<file path="src/rtl/alu_seq_ctrl.sv">
// alu_seq_ctrl
// Sequencing controller for a combinational ALU. It accepts one
// register-to-register instruction at a time over a valid/ready handshake.
// The instruction word is {cond, op, rd, rs1, rs2}. The controller issues
// registered operands and a control code to the ALU, then writes back the
// ALU result and holds the NZCV flags.
//
// Build option:
//   COND_EXEC_EN  defined   -> cond field gates writeback (00 AL, 01 EQ, 10 NE, 11 MI)
//                 undefined -> cond ignored, every instruction executes, res_skip stays 0
module alu_seq_ctrl #(
   parameter int W    = 4,
   parameter int NREG = 4
) (
   input  logic          clk,
   input  logic          rst,
   input  logic          instr_valid,
   output logic          instr_ready,
   input  logic [10:0]   instr,
   input  logic          wr_en,
   input  logic [1:0]    wr_addr,
   input  logic [W-1:0]  wr_data,
   input  logic [1:0]    rd_addr,
   output logic [W-1:0]  rd_data,
   output logic [W-1:0]  alu_a,
   output logic [W-1:0]  alu_b,
   output logic [2:0]    alu_cntl,
   input  logic [W-1:0]  alu_out,
   input  logic          alu_co,
   input  logic          alu_ovf,
   input  logic          alu_n,
   input  logic          alu_z,
   output logic          res_valid,
   output logic [W-1:0]  res_data,
   output logic          res_skip,
   output logic [3:0]    flags
);

   typedef enum logic [1:0] {
      ST_IDLE  = 2'b00,
      ST_ISSUE = 2'b01,
      ST_WB    = 2'b10
   } state_t;

   state_t         state_r;
   state_t         state_nxt_s;
   logic           accept_s;
   logic           host_wr_s;
   logic           wb_s;
   logic           cond_pass_s;

   logic [10:0]    instr_r;
   logic [W-1:0]   regs_r [NREG];
   logic [W-1:0]   alu_a_r;
   logic [W-1:0]   alu_b_r;
   logic [2:0]     alu_cntl_r;
   logic           res_valid_r;
   logic [W-1:0]   res_data_r;
   logic           res_skip_r;
   logic [3:0]     flags_r;
   logic           instr_ready_r;

   logic [2:0]     op_s;
   logic [1:0]     rd_s;
   logic [1:0]     rs1_s;
   logic [1:0]     rs2_s;

   assign op_s  = instr_r[8:6];
   assign rd_s  = instr_r[5:4];
   assign rs1_s = instr_r[3:2];
   assign rs2_s = instr_r[1:0];

`ifdef COND_EXEC_EN
   // Condition check against the architectural N and Z flags.
   function automatic logic cond_pass_f(input logic [1:0] cond, input logic n, input logic z);
      logic pass;
      case (cond)
         2'b00:   pass = 1'b1;
         2'b01:   pass = z;
         2'b10:   pass = ~z;
         2'b11:   pass = n;
         default: pass = 1'b1;
      endcase
      return pass;
   endfunction

   assign cond_pass_s = cond_pass_f(instr_r[10:9], flags_r[3], flags_r[2]);
`else
   logic unused_cond_s;
   assign cond_pass_s   = 1'b1;
   assign unused_cond_s = ^instr_r[10:9];
`endif

   // State register.
   always_ff @(posedge clk) begin
      if (rst) begin
         state_r <= ST_IDLE;
      end else begin
         state_r <= state_nxt_s;
      end
   end

   // Next-state logic and the accept / writeback strobes.
   always_comb begin
      state_nxt_s = state_r;
      accept_s    = 1'b0;
      wb_s        = 1'b0;
      case (state_r)
         ST_IDLE: begin
            if (instr_valid) begin
               state_nxt_s = ST_ISSUE;
               accept_s    = 1'b1;
            end else begin
               state_nxt_s = ST_IDLE;
            end
         end
         ST_ISSUE: begin
            state_nxt_s = ST_WB;
         end
         ST_WB: begin
            state_nxt_s = ST_IDLE;
            wb_s        = 1'b1;
         end
         default: begin
            state_nxt_s = ST_IDLE;
         end
      endcase
   end

   // Host writes are honoured only while idle.
   always_comb begin
      if (wr_en && (state_r == ST_IDLE)) begin
         host_wr_s = 1'b1;
      end else begin
         host_wr_s = 1'b0;
      end
   end

   // Ready is registered from the next state, so it is high exactly in IDLE.
   always_ff @(posedge clk) begin
      if (rst) begin
         instr_ready_r <= 1'b1;
      end else begin
         instr_ready_r <= (state_nxt_s == ST_IDLE);
      end
   end

   // Instruction latch, loaded at the accept edge.
   always_ff @(posedge clk) begin
      if (rst) begin
         instr_r <= 11'd0;
      end else if (accept_s) begin
         instr_r <= instr;
      end else begin
         instr_r <= instr_r;
      end
   end

   // Register file. Host writes and writeback live in different states, so they never collide.
   always_ff @(posedge clk) begin
      if (rst) begin
         for (int i = 0; i < NREG; i++) begin
            regs_r[i] <= {W{1'b0}};
         end
      end else if (host_wr_s) begin
         regs_r[wr_addr] <= wr_data;
      end else if (wb_s && cond_pass_s) begin
         regs_r[rd_s] <= alu_out;
      end
   end

   // Operand and control-code issue. Operands are captured here, so rd may alias rs1/rs2.
   always_ff @(posedge clk) begin
      if (rst) begin
         alu_a_r    <= {W{1'b0}};
         alu_b_r    <= {W{1'b0}};
         alu_cntl_r <= 3'b000;
      end else if (state_r == ST_ISSUE) begin
         alu_a_r    <= regs_r[rs1_s];
         alu_b_r    <= regs_r[rs2_s];
         alu_cntl_r <= op_s;
      end else begin
         alu_a_r    <= alu_a_r;
         alu_b_r    <= alu_b_r;
         alu_cntl_r <= alu_cntl_r;
      end
   end

   // Result reporting. The ALU value is reported even when the condition fails.
   always_ff @(posedge clk) begin
      if (rst) begin
         res_valid_r <= 1'b0;
         res_data_r  <= {W{1'b0}};
         res_skip_r  <= 1'b0;
      end else if (wb_s) begin
         res_valid_r <= 1'b1;
         res_data_r  <= alu_out;
         res_skip_r  <= ~cond_pass_s;
      end else begin
         res_valid_r <= 1'b0;
         res_data_r  <= res_data_r;
         res_skip_r  <= res_skip_r;
      end
   end

   // Architectural flags {N,Z,C,V}. They update only on an executed instruction.
   always_ff @(posedge clk) begin
      if (rst) begin
         flags_r <= 4'b0000;
      end else if (wb_s && cond_pass_s) begin
         flags_r <= {alu_n, alu_z, alu_co, alu_ovf};
      end else begin
         flags_r <= flags_r;
      end
   end

   assign instr_ready = instr_ready_r;
   assign rd_data     = regs_r[rd_addr];
   assign alu_a       = alu_a_r;
   assign alu_b       = alu_b_r;
   assign alu_cntl    = alu_cntl_r;
   assign res_valid   = res_valid_r;
   assign res_data    = res_data_r;
   assign res_skip    = res_skip_r;
   assign flags       = flags_r;

endmodule

</file>
<file path="config.mk">
export PLATFORM = ihp-sg13g2
export DESIGN_NAME = alu_seq_ctrl
export DESIGN_NICKNAME = d
export VERILOG_FILES = /design/src/rtl/alu_seq_ctrl.sv
export SDC_FILE = /design/constraint.sdc
export NUM_CORES = 1
export LEC_CHECK = 0
export ABC_AREA = 1
export ABC_CLOCK_PERIOD_IN_PS = 2060
export BUFFER_PORTS_ARGS = -buffer_cell sg13g2_buf_2
export CORE_MARGIN = 22
export CORE_UTILIZATION = 40
export CTS_CLUSTER_SIZE = 5
export DETAILED_ROUTE_END_ITERATION = 16
export PLACE_DENSITY = 0.64
export SYNTH_ARGS = -nofsm -noshare
export SYNTH_HDL_FRONTEND = slang
export SYNTH_SLANG_ARGS = --single-unit
</file>
<file path="constraint.sdc">
create_clock -name clk -period 2.06 [get_ports clk]
set_input_delay 0.206 -clock clk [delete_from_list [all_inputs] [get_ports clk]]
set_output_delay 0.206 -clock clk [all_outputs]
set_load 0.005 [all_outputs]
</file>
==> results of run 1 <==
==> synth_stat cells (3+ instances only) <==
cell | n | area, um2
nand2_1 | 63 | 457.2
dfrbpq_1 | 48 | 2351
inv_1 | 43 | 234.1
o21ai_1 | 40 | 362.9
a21oi_1 | 36 | 326.6
nand3_1 | 16 | 145.2
nor2_1 | 13 | 94.35
a22oi_1 | 12 | 130.2
buf_1 | 11 | 79.83
nor3_1 | 5 | 45.36
nor2b_1 | 4 | 36.29
nor2_2 | 3 | 32.66
==> sequential cells by signal, summed over array words and instances, names as in the netlist <==
| register | flops |
|---|---|
| alu_b | 4 |
| alu_a | 4 |
| alu_cntl | 3 |
| instr_ready | 1 |
| res_data | 4 |
| instr_r | 9 |
| regs_r | 16 |
| state_r | 2 |
| flags | 4 |
| res_valid | 1 |
==> power by group through the flow <==
| stage | Combinational, W | Clock (W) | Sequential (W) |
|---|---|---|---|
| 3_5_place_dp | 0.000179 | 0 | 0.00137 |
| 5_1_grt | 0.000204 | 0.000400 | 0.00135 |
| 3_3_place_gp | 0.000173 | 0 | 0.00137 |
| 4_1_cts | 0.000179 | 0.000370 | 0.00135 |
| 2_1_floorplan | 0.000110 | 0 | 0.00136 |
| 6_report | 0.000178 | 0.000357 | 0.00135 |
==> area by class of cell <==
| class | instances | area [um2] | area share (%) |
|---|---|---|---|
| flip-flops and latches | 48 | 2351 | 43.87 |
| tie cells | 49 | 355.6 | 6.635 |
| clock buffers | 9 | 130.6 | 2.437 |
| inverters | 45 | 248.6 | 4.638 |
| repair buffers | 69 | 598.8 | 11.17 |
| multi-input cells | 196 | 1675 | 31.25 |
==> stage by stage <==
step | instance area [um2] | total power (W) | utilization (%) | setup slack, ps | std cells
6_report | 5360 | 0.001885 | 50.42 | 851.3 | 416
5_1_grt | 5360 | 0.001956 | 50.42 | 725.3 | 416
4_1_cts | 5360 | 0.001900 | 50.42 | 822.7 | 416
3_5_place_dp | 5229 | 0.001546 | 49.19 | 787.8 | 407
3_3_place_gp | 5229 | 0.001540 | 49.19 | 813.0 | 407
2_1_floorplan | 4719 | 0.001467 | - | 1149 | 350
==> final timing paths <==
path,slack [ps],endpoint,depth (start not counted)
worst max-delay path,850,regs_r[3][1],5
worst min register to register,290,flags[2],2
worst max register to register,850,regs_r[3][1],5
worst min-delay path,150,flags[3],3
==> critical path: stages (launching register included) <==
cell      delay (ps)
dfrbpq_1         220
nor2_2           120
nand3_1          240
o21ai_1          330
nor3_1           110
nor2_1            70
==> per-layer routing <==
layer	vias to the layer above	wire (um)	track usage, %
Metal1	1208	-	-
Metal2	978	4435	13.46
Metal3	35	4085	9.383
Metal4	0	182	0
Metal5	-	0	0
==> kinds of logic (layout without fill, tap and decap cells) <==
| kind of cell | Yosys count | count (layout) | synth area share, % |
|---|---|---|---|
| AND/OR/NAND/NOR | 108 | 108 | 19.52 |
| AO/OA/AOI/OAI | 88 | 88 | 18.72 |
| buffers and inverters | 57 | 123 | 7.709 |
| flip-flops | 48 | 48 | 53.71 |
| other | 2 | 49 | 0.3316 |
==> impl_metrics.py, run 1 <==
metrics = {
    "power": {
        "seqPwrFrac_pct": 71.6,
        "p_clk_share_pct": 18.9,
        "power_density_nw_per_um2": 351.8,
        "switchingPower_w": 0.0003311,
        "switching_share_pct": 17.56,
        "power.leakage_nw": 344.4,
        "combPwrFrac_pct": 9.5,
        "vdd_ir_drop_max_uv": 1865,
        "p_int_w": 0.001554,
    },
    "logic_synthesis": {
        "yosysWarnings": 1,
        "syn_area_per_cell_um2": 14.45,
        "ys_seq_area_share_pct": 53.71,
        "ys_dominant_reg_cell": "dfrbpq_1",
        "synth_seq_cells": 48,
        "synthDistinctLibCells": 18,
        "syn_inst": 303,
        "mappedNetlistArea_um2": 4378,
    },
    "worst_setup_path": {
        "cp-end-kind": "flip-flop",
        "rr_startpoint": "state_r[1]",
        "crit_required_ps": 2170,
        "crit_type": "reg -> reg",
        "cp-start-kind": "flip-flop",
        "critPathLaunch": "state_r[1]",
        "worstPathMaxFanout": 6,
        "worstPathArrival_ps": 1320,
    },
    "floorplan": {
        "core_area_um2": 10630,
        "die_h_um": 148.6,
        "die_width_um": 148.6,
        "ios": 57,
        "core.rowCount": 27,
        "n_tap_cell": 0,
        "start_util_pct": 41.18,
        "die_area_um2": 22090,
    },
    "clock_tree": {
        "cts_setup_buffers": 0,
        "cts_tree": "done",
        "htree_levels": 3,
        "cts.repair.resized": 0,
        "ctsHoldBuffers": 0,
        "clk_pin_slew_worst_paths_ps": 40,
        "clk_latency_ps": 230,
        "clockBufferDepth": 2,
        "clock-sinks": 48,
        "root_buffer": "buf_4",
        "cts_buffers": 9,
    },
    "grt": {
        "grt_pass1_wl_mm": 13.59,
        "first_global_vias": 2295,
        "grt_usage_pct": 5.593,
        "grt_max_degree": 9,
        "antenna_found_initial": 0,
        "overflow": 0,
    },
    "layout": {
        "diodes": 0,
        "most-common-layout-cells": "nand2_1 (63), buf_2 (54), dfrbpq_1 (48), tiehi (48), inv_1 (43)",
        "fill_cells": 662,
        "drive_above_1_share_pct": 16.83,
        "layout_commonest_cell": "nand2_1",
        "finalNetCount": 449,
        "syn_to_final_growth_pct": 22.42,
    },
    "routing": {
        "antenna_left": 0,
        "drt-initial-drc-count": 139,
        "viasPerCell": 5.339,
        "dr.pass1.iters": 4,
        "wl_per_cell_um": 20.92,
        "num_vias": 2221,
        "totalWireLength_mm": 8.703,
        "route.detailed.drc": 0,
    },
    "timing": {
        "tightest_slew_ps": 329.7,
        "fin_tns_setup_ps": 0,
        "slew_headroom_pct": 86.85,
        "fmax_mhz": 827.3,
        "drv_fanout": 0,
        "rsz0062_at_grt": "no",
        "fin_skew_ps": 3.751,
        "min_period_ps": 1209,
        "holdWs_ps": 147.6,
        "hold_violations": 0,
        "finalSetupViolations": 0,
        "drv_slew": 0,
        "period_share_pct": 58.68,
    },
    "placement": {
        "port_buffers": 53,
        "hpwl_mm": 7.089,
        "place.gp.congestion": 0.5231,
    },
    "status": {
        "outcome": "finished clean",
    },
    "worst_hold_path": {
        "holdCritPathClass": "in -> reg",
        "hold_start": "alu_n",
    },
    "run": {
        "cap_violations": 0,
    },
}
Power figures use the tool's default switching activity.
==> inputs of run 2 (changes only) <==
ABC_CLOCK_PERIOD_IN_PS = 970   (was 2060)
PLACE_DENSITY = 0.67   (was 0.64)
clock period = 0.97 ns   (was 2.06 ns; I/O delays follow)
==> impl_metrics.py, run 2 (synthesis results as in run 1) <==
metrics = {
    "grt": {
        "grt_usage_pct": 5.662,
        "grt_max_degree": 9,
        "antenna_found_initial": 0,
        "grt_use_metal3_pct": 9.238,
        "grtUsagemetal2_pct": 13.78,
        "first_global_vias": 2292,
        "overflow": 0,
        "grt.metal4_usage_pct": 0.1908,
        "grt_pass1_wl_mm": 13.83,
        "grt_busiest_layer": "Metal2",
    },
    "worst_setup_path": {
        "cp-endpoint": "regs_r[1][0]",
        "critPathLaunch": "state_r[1]",
        "cp-end-kind": "flip-flop",
        "slowest_stage": "dfrbpq_2",
        "crit_chain": "inv_2 -> nor2_2 -> nand3_1 -> buf_1 -> nor2b_2 -> nand2_2 -> inv_4 -> nand2_1 -> nand2_1",
        "reg2regPathDepth": 9,
        "rr_startpoint": "state_r[1]",
        "crit_family": "simple AND/OR/NAND/NOR gates",
        "slowest_delay_ps": 210,
        "r2r-end": "regs_r[1][0]",
        "worst-r2r-setup-slack_ps": -40,
        "path_buf_inv": 3,
        "cp_common_cell": "nand2_1",
        "crit_type": "reg -> reg",
        "crit_required_ps": 1080,
        "path_depth": 9,
        "worstPathMaxFanout": 5,
        "worstPathArrival_ps": 1120,
        "cp-start-kind": "flip-flop",
    },
    "timing": {
        "drv_fanout": 0,
        "period_share_pct": 104.3,
        "finalSetupViolations": 11,
        "drv_slew": 0,
        "fmax_mhz": 988.1,
        "min_period_ps": 1012,
        "fin_skew_ps": 7.641,
        "tightest_slew_ps": 173.5,
        "fin_tns_setup_ps": -216.2,
        "rsz0062_at_grt": "yes",
        "hold_violations": 0,
        "fin_ws_ps": -42.09,
        "slew_headroom_pct": 93.08,
    },
    "placement": {
        "dp_cells": 421,
        "port_buffers": 53,
        "hpwl_mm": 7.199,
        "place.gp.congestion": 0.5311,
    },
    "power": {
        "power_density_nw_per_um2": 715.6,
        "power.leakage_nw": 328.4,
        "combPwrFrac_pct": 10.8,
        "seqPwrFrac_pct": 70.3,
        "switching_share_pct": 17.96,
        "vdd_ir_drop_max_uv": 12000,
        "switchingPower_w": 0.0007326,
        "p_clk_share_pct": 18.9,
        "p_int_w": 0.003346,
    },
    "layout": {
        "top_regs": "regs_r x16, instr_r x9",
        "drive_above_1_share_pct": 23.18,
        "most-common-layout-cells": "buf_2 (63), nand2_1 (54), tiehi (48)",
        "layout_commonest_cell": "buf_2",
        "syn_to_final_growth_pct": 30.21,
        "largest_reg_flops": 16,
        "top_register": "regs_r",
        "diodes": 0,
        "stdcell_count": 440,
        "finalNetCount": 473,
    },
    "floorplan": {
        "die_h_um": 148.6,
        "start_util_pct": 41.18,
        "ios": 57,
        "core.rowCount": 27,
        "core_area_um2": 10630,
        "die_width_um": 148.6,
        "die_area_um2": 22090,
        "n_tap_cell": 0,
    },
    "run": {
        "cap_violations": 0,
    },
    "clock_tree": {
        "cts_tree": "done",
        "clock-sinks": 48,
        "htree_levels": 3,
        "cts_buffers": 9,
        "clk_latency_ps": 230,
        "clk_pin_slew_worst_paths_ps": 50,
        "clockBufferDepth": 2,
        "root_buffer": "buf_4",
    },
    "routing": {
        "drt-initial-drc-count": 110,
        "antenna_left": 0,
        "num_vias": 2218,
        "wl_per_cell_um": 20.62,
        "totalWireLength_mm": 9.072,
        "dr.pass1.iters": 4,
        "viasPerCell": 5.041,
        "route.detailed.drc": 0,
    },
    "status": {
        "outcome": "finished with violations",
        "violations": "negative setup slack",
    },
    "worst_hold_path": {
        "holdCritPathClass": "in -> reg",
    },
}
[run 2: changes by cell type in the layout (fill, tap and decap cells not counted), moves of 5 or more]
| cell | before | now |
|---|---|---|
| nand2_2 | 2 | 11 |
| buf_1 | 15 | 23 |
| nand2_1 | 63 | 54 |
| buf_8 | 0 | 5 |
| buf_2 | 54 | 63 |
[run 2: worst min-delay path by stage]
stage,startpoint,endpoint,slack [ps],depth (start not counted)
final,rst,state_r[0],30,2
after global placement,rst,state_r[0],270,2
after global routing,alu_n,flags[3],20,3
after detailed placement,rst,state_r[0],270,2
after floorplan,rst,state_r[0],160,1
after CTS,rst,state_r[0],20,2
[run 2: repair_timing]
| item | in CTS | in global routing |
|---|---|---|
| hold buffers | 0 | 0 |
| pin swaps | 7 | 5 |
| setup endpoints to repair | 16 | 28 |
| setup buffers | 8 | 3 |
| gates resized for setup | 8 | 19 |
[run 2: layout make-up]
cell class	count	area, um2
fill	646	4930
inverter	45	255.8
sequential	48	2355
clock buffer	9	130.6
multi-input combinational	196	1718
timing repair buffer	93	885.4
tie	49	355.6
[run 2: layer usage]
| layer | wire, um | share of wire (%) |
|---|---|---|
| Metal4 | 241 | 2.7 |
| Metal2 | 4743 | 52 |
| Metal5 | 0 | 0 |
| Metal3 | 4087 | 45 |
[run 2: power groups by stage]
stage / clock [W] / combinational [W] / sequential, W
2_1_floorplan: 0 / 0.000234 / 0.00288
3_3_place_gp: 0 / 0.000396 / 0.00290
3_5_place_dp: 0 / 0.000402 / 0.00291
4_1_cts: 0.000804 / 0.000416 / 0.00287
5_1_grt: 0.000858 / 0.000494 / 0.00288
6_report: 0.000772 / 0.000439 / 0.00287
[run 2: metrics by stage]
stage               utilization (%)  worst slack, ps  power, W  area, um2  hold WS, ps
floorplan                         -            58.94  0.003116       4719        161.4
global placement              50.71           -30.74  0.003297       5391        269.9
detailed placement            50.71           -65.53  0.003308       5391        269.0
CTS                           52.74           -10.87  0.004091       5607        18.59
global route                  53.63           -115.6  0.004228       5701        17.39
finish                        53.63           -42.09  0.004079       5701        30.51
==> inputs of run 3 (changes only) <==
CORE_UTILIZATION = 35   (was 40)
PLACE_DENSITY = 0.6   (was 0.67)
==> impl_metrics.py, run 3 (synthesis results as in run 1) <==
metrics = {
    "status": {
        "outcome": "finished with violations",
        "violations": "negative setup slack",
    },
    "floorplan": {
        "die_h_um": 155.8,
        "die_area_um2": 24290,
        "ios": 57,
        "die_width_um": 155.8,
        "n_tap_cell": 0,
        "core.rowCount": 29,
        "core_area_um2": 12210,
        "start_util_pct": 35.87,
    },
    "layout": {
        "most-common-layout-cells": "buf_2 (66), nand2_1 (58), tiehi (48)",
        "diodes": 0,
        "syn_to_final_growth_pct": 32.62,
        "finalNetCount": 485,
        "drive_above_1_share_pct": 23.89,
        "layout_commonest_cell": "buf_2",
        "top_register": "regs_r",
        "top_regs": "regs_r x16, instr_r x9",
        "largest_reg_flops": 16,
        "postLayoutCellArea_um2": 5806,
    },
    "worst_setup_path": {
        "crit_required_ps": 1090,
        "crit_type": "reg -> reg",
        "worst-r2r-setup-slack_ps": -50,
        "path_depth": 9,
        "cp-endpoint": "regs_r[3][0]",
        "worstPathMaxFanout": 4,
        "crit_family": "simple AND/OR/NAND/NOR gates",
        "critPathLaunch": "state_r[0]",
        "worstPathArrival_ps": 1130,
        "crit_chain": "buf_1 -> nor2_2 -> buf_1 -> nor2_2 -> nand2_1 -> nand3_1 -> buf_2 -> nor3_1 -> nor2_1",
        "r2r-end": "regs_r[3][0]",
        "path_buf_inv": 3,
        "cp-end-kind": "flip-flop",
        "reg2regPathDepth": 9,
        "rr_startpoint": "state_r[0]",
        "slowest_delay_ps": 200,
        "slowest_stage": "dfrbpq_2",
        "cp-start-kind": "flip-flop",
    },
    "timing": {
        "min_period_ps": 1017,
        "hold_violations": 0,
        "drv_slew": 0,
        "fin_ws_ps": -47.00,
        "drv_fanout": 0,
        "rsz0062_at_grt": "yes",
        "period_share_pct": 104.8,
        "fin_skew_ps": 8.406,
        "slew_headroom_pct": 93.57,
        "finalSetupViolations": 8,
        "tightest_slew_ps": 161.2,
        "fmax_mhz": 983.3,
    },
    "routing": {
        "drt-initial-drc-count": 131,
        "viasPerCell": 5.064,
        "route.detailed.drc": 0,
        "dr.pass1.iters": 4,
        "num_vias": 2289,
        "wl_per_cell_um": 20.66,
        "antenna_left": 0,
        "totalWireLength_mm": 9.339,
    },
    "clock_tree": {
        "ctsHoldBuffers": 0,
        "clk_pin_slew_worst_paths_ps": 50,
        "clock-sinks": 48,
        "cts_buffers": 9,
        "cts_tree": "done",
        "htree_levels": 3,
        "root_buffer": "buf_4",
        "clk_latency_ps": 230,
        "clockBufferDepth": 2,
    },
    "grt": {
        "overflow": 0,
        "grt_max_degree": 9,
        "first_global_vias": 2394,
        "antenna_found_initial": 0,
        "grt_pass1_wl_mm": 14.52,
        "grt_usage_pct": 5.384,
    },
    "power": {
        "p_total_w": 0.004097,
        "vdd_ir_drop_max_uv": 9978,
        "power.leakage_nw": 417.9,
        "power_density_nw_per_um2": 705.6,
    },
    "placement": {
        "hpwl_mm": 7.476,
        "port_buffers": 53,
        "place.gp.congestion": 0.5428,
        "postPlaceCellArea_um2": 5479,
    },
    "worst_hold_path": {
        "holdCritPathClass": "in -> reg",
    },
    "run": {
        "cap_violations": 0,
    },
}
[run 3: routing by layer]
metal,vias up,global-route usage (%),wire length [um]
Metal5,-,0,0
Metal1,1284,-,-
Metal3,38,8.996,4303
Metal2,967,13.00,4846
Metal4,0,0,189
[run 3: layout make-up]
class	instances	area, um2
Multi-Input combinational cell	196	1738
Timing Repair Buffer	105	976.1
Inverter	45	250.4
Clock buffer	9	130.6
Tie cell	49	355.6
Sequential cell	48	2355
Fill cell	780	6401
[run 3: worst min-delay path by stage]
stage          startpoint  cells past startpoint         end  slack, ps
2_1_floorplan         rst                      1  state_r[0]        160
3_3_place_gp       alu_co                      3    flags[1]        270
3_5_place_dp       alu_co                      3    flags[1]        270
4_1_cts            alu_co                      3    flags[1]         20
5_1_grt            alu_co                      3    flags[1]         20
6_report           alu_co                      3    flags[1]         30
[run 3: repair_timing]
action	4_1_cts	5_1_grt
pin swaps	7	1
gates resized for setup	8	20
gates cloned	0	0
setup buffers	8	2
setup endpoints to repair	16	33
[run 3: stage by stage]
stage | hold WS [ps] | util, % | TNS (ps) | worst slack, ps | std cells
floorplan | 161.4 | - | 0 | 58.94 | 350
global placement | 270.8 | 44.89 | -149.2 | -38.56 | 433
detailed placement | 273.4 | 44.89 | -440.1 | -66.11 | 433
CTS | 21.89 | 46.69 | -0.1554 | -0.1554 | 450
global route | 24.39 | 47.56 | -1399 | -118.2 | 452
finish | 32.75 | 47.56 | -203.4 | -47.00 | 452
[run 3: worst reg2reg max path: stages, from the launching register on]
cell      delay [ps]
dfrbpq_2         200
buf_1             80
nor2_2            80
buf_1            100
nor2_2            50
nand2_1           40
nand3_1          100
buf_2            120
nor3_1            90
nor2_1            50
[run 3: where the power goes]
part	switching (W)	total, W	internal, W
sequential	0.0000567	0.00287	0.00281
combinational	0.000256	0.000460	0.000204
clock	0.000426	0.000768	0.000341
total	0.000739	0.00410	0.00336
